**src/rtl/coef_unpacker_if.sv**
```systemverilog
// ----------------------------------------------------------------------------
// coef_unpacker_if
//
// Purpose: groups the two streaming handshakes of coef_unpacker.
//   Input side : packed words in_data / in_valid / in_ready.
//   Output side: coefficients coef_out / coef_valid / coef_ready / coef_last.
//
// Modports:
//   master - the environment: drives words and coef_ready, observes the rest.
//   slave  - the unpacker: accepts words, produces coefficients.
// ----------------------------------------------------------------------------
interface coef_unpacker_if #(
    parameter int IN_W  = 32,
    parameter int OUT_W = 12
);
    logic [IN_W-1:0]  in_data;
    logic             in_valid;
    logic             in_ready;
    logic [OUT_W-1:0] coef_out;
    logic             coef_valid;
    logic             coef_ready;
    logic             coef_last;

    modport master (
        output in_data, in_valid, coef_ready,
        input  in_ready, coef_out, coef_valid, coef_last
    );

    modport slave (
        input  in_data, in_valid, coef_ready,
        output in_ready, coef_out, coef_valid, coef_last
    );
endinterface

```
**src/rtl/coef_unpacker.sv**
```systemverilog
// ----------------------------------------------------------------------------
// coef_unpacker
//
// Purpose: streaming unpacker turning packed IN_W-bit words into N polynomial
// coefficients of G bits each, LSB-first. A bit buffer of IN_W+G-1 bits
// absorbs group widths that do not divide IN_W. With D = 12 each value is
// reduced once modulo Q (4095 < 2Q, so one conditional subtract suffices).
//
// Optional feature macro: KYBER_CBD_EN
//   defined   - adds port cbd_mode (sampled on start); when set, each group is
//               2*ETA bits and maps to the centered binomial value a-b mod Q.
//   undefined - plain mode only, no cbd_mode port, no popcount logic.
//
// Ports:
//   clk, rst_n  clock, asynchronous active-low reset
//   start       one-cycle pulse: clear buffer and counter, begin a polynomial
//   cbd_mode    (KYBER_CBD_EN only) select CBD sampling for this polynomial
//   bus         coef_unpacker_if.slave: word input and coefficient output
//   busy        high while a polynomial is in progress
//   done        one-cycle pulse after the N-th coefficient handshake
// ----------------------------------------------------------------------------
module coef_unpacker #(
    parameter int IN_W  = 32,
    parameter int D     = 12,
    parameter int N     = 256,
    parameter int Q     = 3329,
    parameter int ETA   = 2,
    parameter int OUT_W = 12
) (
    input  logic            clk,
    input  logic            rst_n,
    input  logic            start,
`ifdef KYBER_CBD_EN
    input  logic            cbd_mode,
`endif
    coef_unpacker_if.slave  bus,
    output logic            busy,
    output logic            done
);

`ifdef KYBER_CBD_EN
    localparam int G_CBD = 2 * ETA;
    localparam int G_MAX = (D > G_CBD) ? D : G_CBD;
`else
    localparam int G_MAX = D;
`endif
    localparam int BUF_W = IN_W + G_MAX - 1;
    localparam int FW    = $clog2(BUF_W + 1);
    localparam int CW    = $clog2(N + 1);

    if (IN_W < 8 || IN_W > 64 || D < 1 || D > 12 || OUT_W < D ||
        ETA < 1 || N < 1) begin : g_param_err
        $error("coef_unpacker: illegal parameter set");
    end

    typedef enum logic {IDLE, RUN} state_t;

    state_t           state_q, state_d;
    logic [BUF_W-1:0] bit_buf_p0;
    logic [FW-1:0]    fill_p0;
    logic [CW-1:0]    extracted_p0;
    logic [OUT_W-1:0] coef_p1;
    logic             coef_vld_p1;
    logic             coef_last_p1;
    logic             done_p1;

    logic [FW-1:0]    g_cur;
    logic [OUT_W-1:0] coef_d;
    logic             busy_c;
    logic             in_ready_c;
    logic             accept;
    logic             extract;
    logic             last_hs;

    // Plain-mode mapping: only the full 12-bit field can exceed Q.
    function automatic logic [OUT_W-1:0] map_plain(input logic [D-1:0] v);
        logic [OUT_W-1:0] w;
        w = OUT_W'(v);
        if (D == 12 && w >= OUT_W'(Q))
            w = w - OUT_W'(Q);
        return w;
    endfunction

`ifdef KYBER_CBD_EN
    logic cbd_q;

    // Centered binomial sample: popcount(low half) - popcount(high half),
    // folded into [0, Q) when negative.
    function automatic logic [OUT_W-1:0] map_cbd(input logic [G_CBD-1:0] v);
        int a;
        int b;
        a = 0;
        b = 0;
        for (int i = 0; i < ETA; i++) begin
            a += int'(v[i]);
            b += int'(v[ETA+i]);
        end
        if (a >= b)
            return OUT_W'(a - b);
        return OUT_W'(Q + a - b);
    endfunction

    assign g_cur  = cbd_q ? FW'(G_CBD) : FW'(D);
    assign coef_d = cbd_q ? map_cbd(bit_buf_p0[G_CBD-1:0])
                          : map_plain(bit_buf_p0[D-1:0]);
`else
    assign g_cur  = FW'(D);
    assign coef_d = map_plain(bit_buf_p0[D-1:0]);
`endif

    // Control: state register
    always_ff @(posedge clk or negedge rst_n) begin
        if (!rst_n)
            state_q <= IDLE;
        else
            state_q <= state_d;
    end

    // Next state and handshake decisions. in_ready is built from registers
    // only; accept (fill < G) and extract (fill >= G) can never coincide.
    always_comb begin
        state_d    = state_q;
        busy_c     = (state_q == RUN);
        in_ready_c = busy_c && (fill_p0 < g_cur) && (extracted_p0 < CW'(N));
        accept     = in_ready_c && bus.in_valid;
        extract    = busy_c && (fill_p0 >= g_cur) && (extracted_p0 < CW'(N)) &&
                     (!coef_vld_p1 || bus.coef_ready);
        last_hs    = busy_c && coef_vld_p1 && coef_last_p1 && bus.coef_ready;
        case (state_q)
            IDLE:    if (start) state_d = RUN;
            RUN:     if (!start && last_hs) state_d = IDLE;
            default: state_d = IDLE;
        endcase
    end

    // Stage p0 -> p1: buffer fill/extract and coefficient output register
    always_ff @(posedge clk or negedge rst_n) begin
        if (!rst_n) begin
            bit_buf_p0   <= '0;
            fill_p0      <= '0;
            extracted_p0 <= '0;
            coef_p1      <= '0;
            coef_vld_p1  <= 1'b0;
            coef_last_p1 <= 1'b0;
            done_p1      <= 1'b0;
`ifdef KYBER_CBD_EN
            cbd_q        <= 1'b0;
`endif
        end else if (start) begin
            // Abort/restart: anything pending is dropped.
            bit_buf_p0   <= '0;
            fill_p0      <= '0;
            extracted_p0 <= '0;
            coef_vld_p1  <= 1'b0;
            coef_last_p1 <= 1'b0;
            done_p1      <= 1'b0;
`ifdef KYBER_CBD_EN
            cbd_q        <= cbd_mode;
`endif
        end else begin
            done_p1 <= last_hs;

            if (last_hs) begin
                // Leftover bits past the N-th coefficient are discarded.
                bit_buf_p0 <= '0;
                fill_p0    <= '0;
            end else if (accept) begin
                bit_buf_p0 <= bit_buf_p0 | (BUF_W'(bus.in_data) << fill_p0);
                fill_p0    <= fill_p0 + FW'(IN_W);
            end else if (extract) begin
                bit_buf_p0 <= bit_buf_p0 >> g_cur;
                fill_p0    <= fill_p0 - g_cur;
            end

            if (extract) begin
                coef_p1      <= coef_d;
                coef_vld_p1  <= 1'b1;
                coef_last_p1 <= (extracted_p0 == CW'(N - 1));
                extracted_p0 <= extracted_p0 + CW'(1);
            end else if (coef_vld_p1 && bus.coef_ready) begin
                coef_vld_p1  <= 1'b0;
                coef_last_p1 <= 1'b0;
            end
        end
    end

    assign bus.in_ready   = in_ready_c;
    assign bus.coef_out   = coef_p1;
    assign bus.coef_valid = coef_vld_p1;
    assign bus.coef_last  = coef_last_p1;
    assign busy           = busy_c;
    assign done           = done_p1;

endmodule

```
**src/flat_wrapper.sv**
```systemverilog
// flat-port wrapper written by rule: the top's interface ports become plain ports
module coef_unpacker_flat 
#(
    parameter int IN_W  = 32,
    parameter int D     = 12,
    parameter int N     = 256,
    parameter int Q     = 3329,
    parameter int ETA   = 2,
    parameter int OUT_W = 12
)
  (clk, rst_n, start, busy, done, bus_in_data, bus_in_valid, bus_coef_ready, bus_in_ready, bus_coef_out, bus_coef_valid, bus_coef_last);
  coef_unpacker_if #(.IN_W(IN_W), .OUT_W(OUT_W)) bus_i ();
  input  logic clk;
  input  logic rst_n;
  input  logic start;
  output logic busy;
  output logic done;
  input wire logic [$bits(bus_i.in_data)-1:0] bus_in_data;
  input wire logic [$bits(bus_i.in_valid)-1:0] bus_in_valid;
  input wire logic [$bits(bus_i.coef_ready)-1:0] bus_coef_ready;
  output wire logic [$bits(bus_i.in_ready)-1:0] bus_in_ready;
  output wire logic [$bits(bus_i.coef_out)-1:0] bus_coef_out;
  output wire logic [$bits(bus_i.coef_valid)-1:0] bus_coef_valid;
  output wire logic [$bits(bus_i.coef_last)-1:0] bus_coef_last;
  assign bus_i.in_data = bus_in_data;
  assign bus_i.in_valid = bus_in_valid;
  assign bus_i.coef_ready = bus_coef_ready;
  assign bus_in_ready = bus_i.in_ready;
  assign bus_coef_out = bus_i.coef_out;
  assign bus_coef_valid = bus_i.coef_valid;
  assign bus_coef_last = bus_i.coef_last;
  coef_unpacker #(.IN_W(IN_W), .D(D), .N(N), .Q(Q), .ETA(ETA), .OUT_W(OUT_W)) u_core (.clk(clk), .rst_n(rst_n), .start(start), .bus(bus_i), .busy(busy), .done(done));
endmodule
```
**config.mk**
```make
export PLATFORM = asap7
export DESIGN_NAME = coef_unpacker_flat
export DESIGN_NICKNAME = d
export VERILOG_FILES = /design/src/rtl/coef_unpacker_if.sv /design/src/rtl/coef_unpacker.sv /design/src/flat_wrapper.sv
export SDC_FILE = /design/constraint.sdc
export NUM_CORES = 1
export LEC_CHECK = 0
export CORE_UTILIZATION = 58
export CORNER = TC
export CTS_CLUSTER_DIAMETER = 5
export DETAILED_ROUTE_END_ITERATION = 8
export DONT_BUFFER_PORTS = 1
export PLACE_DENSITY = 0.82
export SKIP_CTS_REPAIR_TIMING = 1
export SYNTH_ARGS = -nofsm -noshare
export SYNTH_HDL_FRONTEND = slang
export SYNTH_SLANG_ARGS = --single-unit
```
**constraint.sdc**
```tcl
# times in ps, capacitances in fF
create_clock -name clk -period 330 [get_ports clk]
set_clock_uncertainty 20 [all_clocks]
set_input_delay 16.5 -clock clk [delete_from_list [all_inputs] [get_ports clk]]
set_output_delay 16.5 -clock clk [all_outputs]
set_load 3 [all_outputs]
```
==> out/metrics.cfg, run 1 <==
[status]
outcome=finished clean

[timing]
finalCriticalPeriod_ps=327
clock.fmax_ghz=3.06
fin_worst_hold_slack_ps=0.699
worst_pin_slew_ps=136
rsz0062_at_grt=yes
finalMaxSlewViolations=0
fin_setup_tns_ps=0
final.period_utilization_pct=99.1
final-hold-violation-count=0
setup_viol_count_final=0
relSlewSlack_pct=57.5

[clocking]
clk_pin_slew_ps=24
insertion_delay_ps=63
cts_tree=done
cts-buffers-inserted=9
clk_root_buffer_cell=BUFx4
ctsLongestPathBuffers=2
total_clock_sinks=72
cts-htree-levels=3

[hold_path]
hold_class=primary input to flop
hold_path.startpoint=bus_in_data[26]

[yosys]
synthFlopType=DFFASRHQNx1
ys_warn_count=1
post_synth_inst_count=523
syn_area_per_cell_um2=0.137
synth-seq-cells=72
synthArstFlopShare_pct=100
syn_area_um2=71.4
part_of_the_yosys_area_used_for_sequential_elements_pct=38.2
post_synth_num_cell_types=38

[flow_run]
timing.max_cap.violations=0

[placed_design]
placement.io_buffers=0
place.gp.congestion=0.574
post-dp-hpwl_um=1100

[die]
fp.dieArea_um2=171
io_pins=54
die_w_um=13.1
fp.dieH_um=13.1
placeableCoreArea_um2=119
start_util_pct=60.0
number_of_placement_rows=40

[setup_path]
critical_path.reg2reg.startpoint=u_core.fill_p0[2]
crit-reg2reg-capture=u_core.extracted_p0[2]
worstSetupStartpointType=flop
end_kind=flop
crit_start=u_core.fill_p0[2]
crit_type=flop to flop
slack_of_the_worst_reg_to_reg_path_ps=3
worstPathRequired_ps=357
r2r_cells=6
worst_setup_path_endpoint=u_core.extracted_p0[2]
arrival_ps=354
crit_path_max_fanout=6

[power]
power_density_nw_per_um2=16900
vdd.ir_drop.worst_uv=7670
fin_total_pwr_mw=1.41
power_leakage_nw=57.9

[drt]
drtIter0Drc=171
detail-route-antenna-nets=0
drt-total-wl_um=1570
drtPass1Iterations=4
detail_route.vias_per_cell=7.66
routed-via-count=5708
routed_wire_length_per_instance_um=2.10
route.detailed.drc=0

[cells_and_area]
drive_above_1_share_pct=34.7
nNetsFinal=697
most-common-layout-cells=72 x DFFASRHQNx1, 72 x TIEHIx1, 66 x AO21x1
fin_util_pct=70.4
antenna_cells=0
area_growth_syn_to_layout_pct=17.3

[global_route]
grt_util_all_layers_pct=10.6
gr-total-overflow=0
grt_pass1_wl_um=2330
grt_max_degree=73
grt_pass1_vias=4723

==> per-stage QoR <==
stage,worst slack [ps],area (um^2),std cells
2_1_floorplan,0.578,74.5,594
3_3_place_gp,6.28,76.3,659
3_5_place_dp,1.38,76.3,659
4_1_cts,-3.53,78.0,675
5_1_grt,-3.53,83.8,745
6_report,2.98,83.8,745
==> layer usage <==
metal,share of wire (%),GRT usage (%),vias to the layer above,wire [um]
M1,-,-,2101,-
M2,33,25.3,3080,514
M3,51,20.6,488,795
M4,14,3.60,39,218
M5,2.4,2.84,0,37
M6,0,0,0,0
M7,0,0,-,0
==> area by class of cell <==
class | instances | area [um^2]
Multi-Input combinational cell | 353 | 38.8
Fill cell | 583 | 35.2
Sequential cell | 72 | 27.3
Timing Repair Buffer | 92 | 7.96
Tie cell | 72 | 3.15
Inverter | 60 | 2.62
Tap cell | 80 | 2.33
Clock buffer | 10 | 1.12
Clock inverter | 6 | 0.510
==> cells in the mapped netlist, drive strengths merged, types with 14 or more instances <==
cell,number,area (um^2)
NOR2,19,1.72
DFFASRHQN,72,27.3
AND2,45,3.99
OA211,24,2.80
INV,60,2.62
BUF,37,2.83
AOI211,14,2.45
AND3,26,2.29
OA21,25,2.55
AO21,66,5.77
AO221,20,2.92
AO32,25,2.92
==> worst max-delay path, stage by stage, from the launching register on <==
cell         delay, ps
DFFASRHQNx1         71
OA211x2             38
OR4x2               58
BUFx6f              27
OR3x1               38
XOR2x2              38
AND2x2              19
==> kinds of logic (layout without fill, tap and decap cells) <==
family,after synthesis,after routing,share of synthesized area [%]
DFF,72,72,38.2
AOI/OAI and AO/OA,208,208,34.4
and+or+nand+nor,134,134,17.2
buffers and inverters,97,168,7.64
xor gates and xnor gates,11,11,2.47
other,1,72,0.0613
==> worst min path at each step <==
stage	slack [ps]	cells after the start	endpoint
5_1_grt	-0.1	5	u_core.bit_buf_p0[26]
3_5_place_dp	-24	0	u_core.busy
4_1_cts	-96	0	u_core.fill_p0[3]
6_report	0.7	5	u_core.bit_buf_p0[26]
3_3_place_gp	-24	0	u_core.extracted_p0[8]
2_1_floorplan	-25	0	u_core.bit_buf_p0[0]
==> power breakdown <==
group | internal (mW) | switching [mW] | total (mW)
Combinational | 0.413 | 0.443 | 0.856
Clock | 0.0703 | 0.0970 | 0.167
Sequential | 0.321 | 0.0695 | 0.390
==> registers in the layout, indices dropped and copies added (netlist names) <==
| register | count |
|---|---|
| u_core.busy | 1 |
| u_core.bus.coef_valid | 1 |
| u_core.done | 1 |
| u_core.bit_buf_p0 | 43 |
| u_core.extracted_p0 | 9 |
| u_core.bus.coef_last | 1 |
| u_core.bus.coef_out | 12 |
| u_core.fill_p0 | 4 |
No activity file was read; power rests on OpenSTA's default activity.
==> run 2: changes to the inputs <==
CELL_PAD_IN_SITES_DETAIL_PLACEMENT = 0   (was unset)
CELL_PAD_IN_SITES_GLOBAL_PLACEMENT = 1   (was unset)
CORE_UTILIZATION = 46   (was 58)
PLACE_DENSITY = 0.81   (was 0.82)
==> run 2 against run 1 <==
  * Register-to-register slack lost 3 ps
  * Fmax shrank 1.0%
  * Clock power rose by 16%
  * The run now ends with negative hold slack, negative setup slack unresolved
  * Non-clock buffer count is 8 higher
  * Critical path type unchanged
  * Largest cell class unchanged
  * Setup slack worse by 3.4 ps
  * Sequential cell count did not move
  * Design area increased by 1.1%
==> out/metrics.cfg, run 2 (synthesized netlist as in run 1, its figures left out) <==
[status]
outcome=finished with violations
violations=negative hold slack, negative setup slack

[drt]
route.detailed.drc=0
drtIter0Drc=158
drtPass1Iterations=4
detail_route.vias_per_cell=7.38
routed-via-count=5631
routed_wire_length_per_instance_um=2.08
detail-route-antenna-nets=0
drt-total-wl_um=1590

[die]
die_w_um=14.5
fp.dieArea_um2=209
io_pins=54
fp.dieH_um=14.5
start_util_pct=47.3
number_of_placement_rows=45
placeableCoreArea_um2=151

[setup_path]
worst_path_dominant_cell_family=simple AND/OR/NAND/NOR gates
worstSetupStartpointType=flop
critical_path.reg2reg.startpoint=u_core.fill_p0[4]
crit_path_max_fanout=9
slack_of_the_worst_reg_to_reg_path_ps=-0.4
arrival_ps=358
cp_slowest_stage_delay_ps=66
cell_chain_critical_path=OA211x2 -> OR4x1 -> BUFx3 -> OR3x1 -> XOR2x2 -> AND2x2
crit_type=flop to flop
critical_path.n_buffers_inverters=1
end_kind=flop
r2r_cells=6
crit-reg2reg-capture=u_core.extracted_p0[2]
worstPathRequired_ps=357
library_cell_contributing_the_largest_single_delay_on_the_critical_path=DFFASRHQNx1

[power]
power_leakage_nw=58.3
power_switching_mw=0.602
power_report.internal_total_mw=0.829
share_seq_of_total_power_pct=27.1
power_density_nw_per_um2=16900
share_clk_of_total_power_pct=13.6
fin_total_pwr_mw=1.43
comb_power_share_pct=59.3
vdd.ir_drop.worst_uv=4630
switching_share_pct=42.1

[global_route]
gr-total-overflow=0
grt_max_degree=73
grt_util_all_layers_pct=8.97
grt_pass1_wl_um=2430
grt_pass1_vias=4727

[clocking]
cts_tree=done
ctsLongestPathBuffers=2
insertion_delay_ps=65
clk_root_buffer_cell=BUFx4
cts-htree-levels=3
total_clock_sinks=72
cts-buffers-inserted=9
clk_pin_slew_ps=25

[cells_and_area]
area_growth_syn_to_layout_pct=18.6
registers.top_by_ff_count=u_core.bit_buf_p0
post_layout_nonfiller_instances=763
largest_register_ff_count=43
drive_above_1_share_pct=35.2
most-common-layout-cells=72 x DFFASRHQNx1, 72 x TIEHIx1, 71 x BUFx2
antenna_cells=0
fin_util_pct=56.1
nNetsFinal=705

[hold_path]
hold_path.startpoint=bus_in_data[17]
min_delay_worst_endpoint=u_core.bit_buf_p0[25]
hold_class=primary input to flop
min_delay_path_depth=5

[timing]
relSlewSlack_pct=60.3
finalMaxSlewViolations=0
fin_worst_hold_slack_ps=-0.254
final.period_utilization_pct=100
clock.fmax_ghz=3.03
final-hold-violation-count=1
post-route-worst-setup-slack_ps=-0.382
setup_viol_count_final=1
worst_pin_slew_ps=127
rsz0062_at_grt=yes
finalCriticalPeriod_ps=330

[placed_design]
post-dp-hpwl_um=1160
place.gp.congestion=0.545
dp_slack_ps=8.57
dp.cells=674
placement.io_buffers=0

[flow_run]
timing.max_cap.violations=0

-- run 2: changes by cell type in the layout (fill, tap and decap cells not counted) --
cell / delta
INVx5: -1
BUFx6f: +3
BUFx4: -1
OR4x1: +1
BUFx2: +10
INVx4: -2
BUFx3: -1
NAND2x2: -1
NAND2x1: +1
OR4x2: -1
-- run 2: power by group through the flow --
stage | combinational, mW | sequential, mW | clock, mW
CTS | 0.805 | 0.389 | 0.196
floorplan | 0.707 | 0.381 | 0
global placement | 0.797 | 0.393 | 0
global route | 0.887 | 0.395 | 0.204
finish | 0.849 | 0.388 | 0.194
detailed placement | 0.803 | 0.395 | 0
-- run 2: stage by stage --
stage / TNS [ps] / area, um^2
floorplan: 0 / 74.5
global placement: 0 / 77.1
detailed placement: 0 / 77.1
CTS: 0 / 79.1
global route: -11.6 / 84.7
finish: -0.382 / 84.7
-- run 2: layout make-up --
cell class | count | area [um^2]
Tap cell | 90 | 2.62
Multi-Input combinational cell | 353 | 38.7
Tie cell | 72 | 3.15
Fill cell | 787 | 66.2
Sequential cell | 72 | 27.3
Clock inverter | 3 | 0.233
Timing Repair Buffer | 100 | 8.35
Clock buffer | 13 | 1.71
Inverter | 60 | 2.62
-- run 2: per-layer routing --
metal	routed length, um	track usage [%]
M7	0	0
M4	171	2.89
M5	30	2.40
M6	0	0
M3	786	17.6
M2	597	21.0
-- run 2: worst register-to-register path, delay by kind of cell (launching register included) --
family                 cells  stage delay (ps)
AO/OA/AOI/OAI              1               44
XOR/XNOR                   1               38
buffers and inverters      1               34
flip-flops                 1               66
AND/OR/NAND/NOR            3              111
-- run 2: how the worst max path moves through the flow --
stage / start / endpoint / slack, ps / depth (start not counted)
6_report: u_core.fill_p0[4] / u_core.extracted_p0[2] / -0.4 / 6
5_1_grt: u_core.fill_p0[4] / u_core.extracted_p0[2] / -3 / 6
2_1_floorplan: u_core.fill_p0[5] / u_core.extracted_p0[7] / 0.6 / 6
3_3_place_gp: u_core.fill_p0[4] / u_core.extracted_p0[2] / 12 / 6
4_1_cts: u_core.fill_p0[4] / u_core.extracted_p0[2] / 2 / 6
3_5_place_dp: u_core.fill_p0[4] / u_core.extracted_p0[2] / 9 / 6
==> run 3: changes to the inputs <==
HOLD_SLACK_MARGIN = 12.0   (was unset)
clock period = 277 ps   (was 330 ps; I/O delays follow)
==> run 3 against run 2 <==
  * Die area unchanged
  * Highest routed layer is now M7
  * The run ends with negative setup slack unresolved
  * Register-to-register slack got worse by 46 ps
  * Clock power increased by 13%
  * First-iteration DRC count decreased by 8.9%
==> out/metrics.cfg, run 3 (synthesized netlist as in run 1, its figures left out) <==
[status]
outcome=finished with violations
violations=negative setup slack

[global_route]
grt_util_all_layers_pct=9.29
gr-total-overflow=0
grt_pass1_wl_um=2520
grt_pass1_vias=5061
grt_max_degree=73

[placed_design]
placement.io_buffers=0
place.gp.congestion=0.540
dp.cells=722
post-dp-hpwl_um=1220

[drt]
detail-route-antenna-nets=0
drt-total-wl_um=1930
routed-via-count=6383
detail_route.vias_per_cell=7.41
drtPass1Iterations=4
route.detailed.drc=0
drtIter0Drc=144
routed_wire_length_per_instance_um=2.24

[timing]
finalMaxSlewViolations=0
rsz0062_at_grt=yes
post-route-worst-setup-slack_ps=-46.8
final-hold-violation-count=0
relSlewSlack_pct=61.9
final.period_utilization_pct=117
fin_worst_hold_slack_ps=14.4
worst_pin_slew_ps=122
clock.fmax_ghz=3.09
finalCriticalPeriod_ps=324
setup_viol_count_final=67

[die]
die_w_um=14.5
start_util_pct=47.3
placeableCoreArea_um2=151
fp.dieH_um=14.5
fp.dieArea_um2=209
number_of_placement_rows=45
io_pins=54

[cells_and_area]
nNetsFinal=803
drive_above_1_share_pct=44.9
largest_register_ff_count=43
antenna_cells=0
area_growth_syn_to_layout_pct=35.5
layout.cells.most_common=BUFx2
most-common-layout-cells=94 x BUFx2, 72 x DFFASRHQNx1, 72 x TIEHIx1
post_layout_nonfiller_instances=861
registers.top_by_ff_count=u_core.bit_buf_p0

[hold_path]
hold_class=primary input to flop

[clocking]
cts_tree=done
clk_pin_slew_ps=25
cts-buffers-inserted=9
insertion_delay_ps=65
total_clock_sinks=72
clk_root_buffer_cell=BUFx4
cts-htree-levels=3
ctsLongestPathBuffers=2

[power]
power_leakage_nw=78.1
vdd.ir_drop.worst_uv=4460
fin_total_pwr_mw=1.99
power_density_nw_per_um2=20500

[setup_path]
crit_type=flop to flop
library_cell_contributing_the_largest_single_delay_on_the_critical_path=DFFASRHQNx1
cp_slowest_stage_delay_ps=69
end_kind=flop
worstPathRequired_ps=304
worstSetupStartpointType=flop
crit_path_max_fanout=7
cell_chain_critical_path=OA211x2 -> OR4x1 -> BUFx3 -> OR3x1 -> XOR2x2 -> AND2x2
arrival_ps=351

[flow_run]
timing.max_cap.violations=0

## run 3: cell types whose count changed in the layout (fill, tap and decap cells not counted), sizes merged
cell,previous run,this run
INV,63,61
BUF,113,207
AND3,26,28
OA21,25,27
AND2,45,47
## run 3: final cells by class
cell class | count | area (um^2)
Sequential cell | 72 | 27.3
Tap cell | 90 | 2.62
Clock buffer | 15 | 1.72
Fill cell | 744 | 54.1
Timing Repair Buffer | 192 | 18.5
Inverter | 60 | 2.68
Multi-Input combinational cell | 359 | 40.7
Tie cell | 72 | 3.15
Clock inverter | 1 | 0.0875
## run 3: routing by layer
layer | track usage, % | up-vias | wire length (um)
M7 | 0 | - | 1
M6 | 0 | 2 | 0
M5 | 2.28 | 2 | 48
M4 | 3.47 | 46 | 209
M3 | 18.9 | 514 | 1030
M2 | 20.6 | 3497 | 642
M1 | - | 2322 | -
## run 3: critical path, delay by kind of cell (launching register included)
kind	cells	cell delay [ps]
flip-flops	1	69
buffers and inverters	1	32
XOR/XNOR	1	37
AND/OR/NAND/NOR	3	108
AO/OA/AOI/OAI	1	39
## run 3: report_power, final
group          switching (mW)  internal (mW)
Clock                   0.107          0.113
Combinational           0.631          0.689
Sequential             0.0654          0.382
## run 3: final timing paths
path / end / cells past startpoint / startpoint / slack [ps]
max in group asynchronous: u_core.bus.coef_out[7] / 6 / rst_n / 174
setup reg to reg: u_core.extracted_p0[2] / 6 / u_core.fill_p0[2] / -47
hold / removal: u_core.bit_buf_p0[34] / 5 / bus_in_data[10] / 14
min in group asynchronous: u_core.busy / 6 / rst_n / 16
hold reg to reg: u_core.bus.coef_out[10] / 1 / u_core.bus.coef_out[10] / 36
setup / recovery: u_core.extracted_p0[2] / 6 / u_core.fill_p0[2] / -47
## run 3: stage by stage
stage	worst slack, ps	setup TNS (ps)	util (%)	cell area, um^2
finish	-46.8	-1975	64.1	96.8
global route	-50.4	-2266	64.1	96.8
CTS	-45.1	-1971	55.3	83.5
detailed placement	-37.4	-1639	54.1	81.7
global placement	-31.5	-1358	54.1	81.7
floorplan	-48.6	-1263	-	74.8
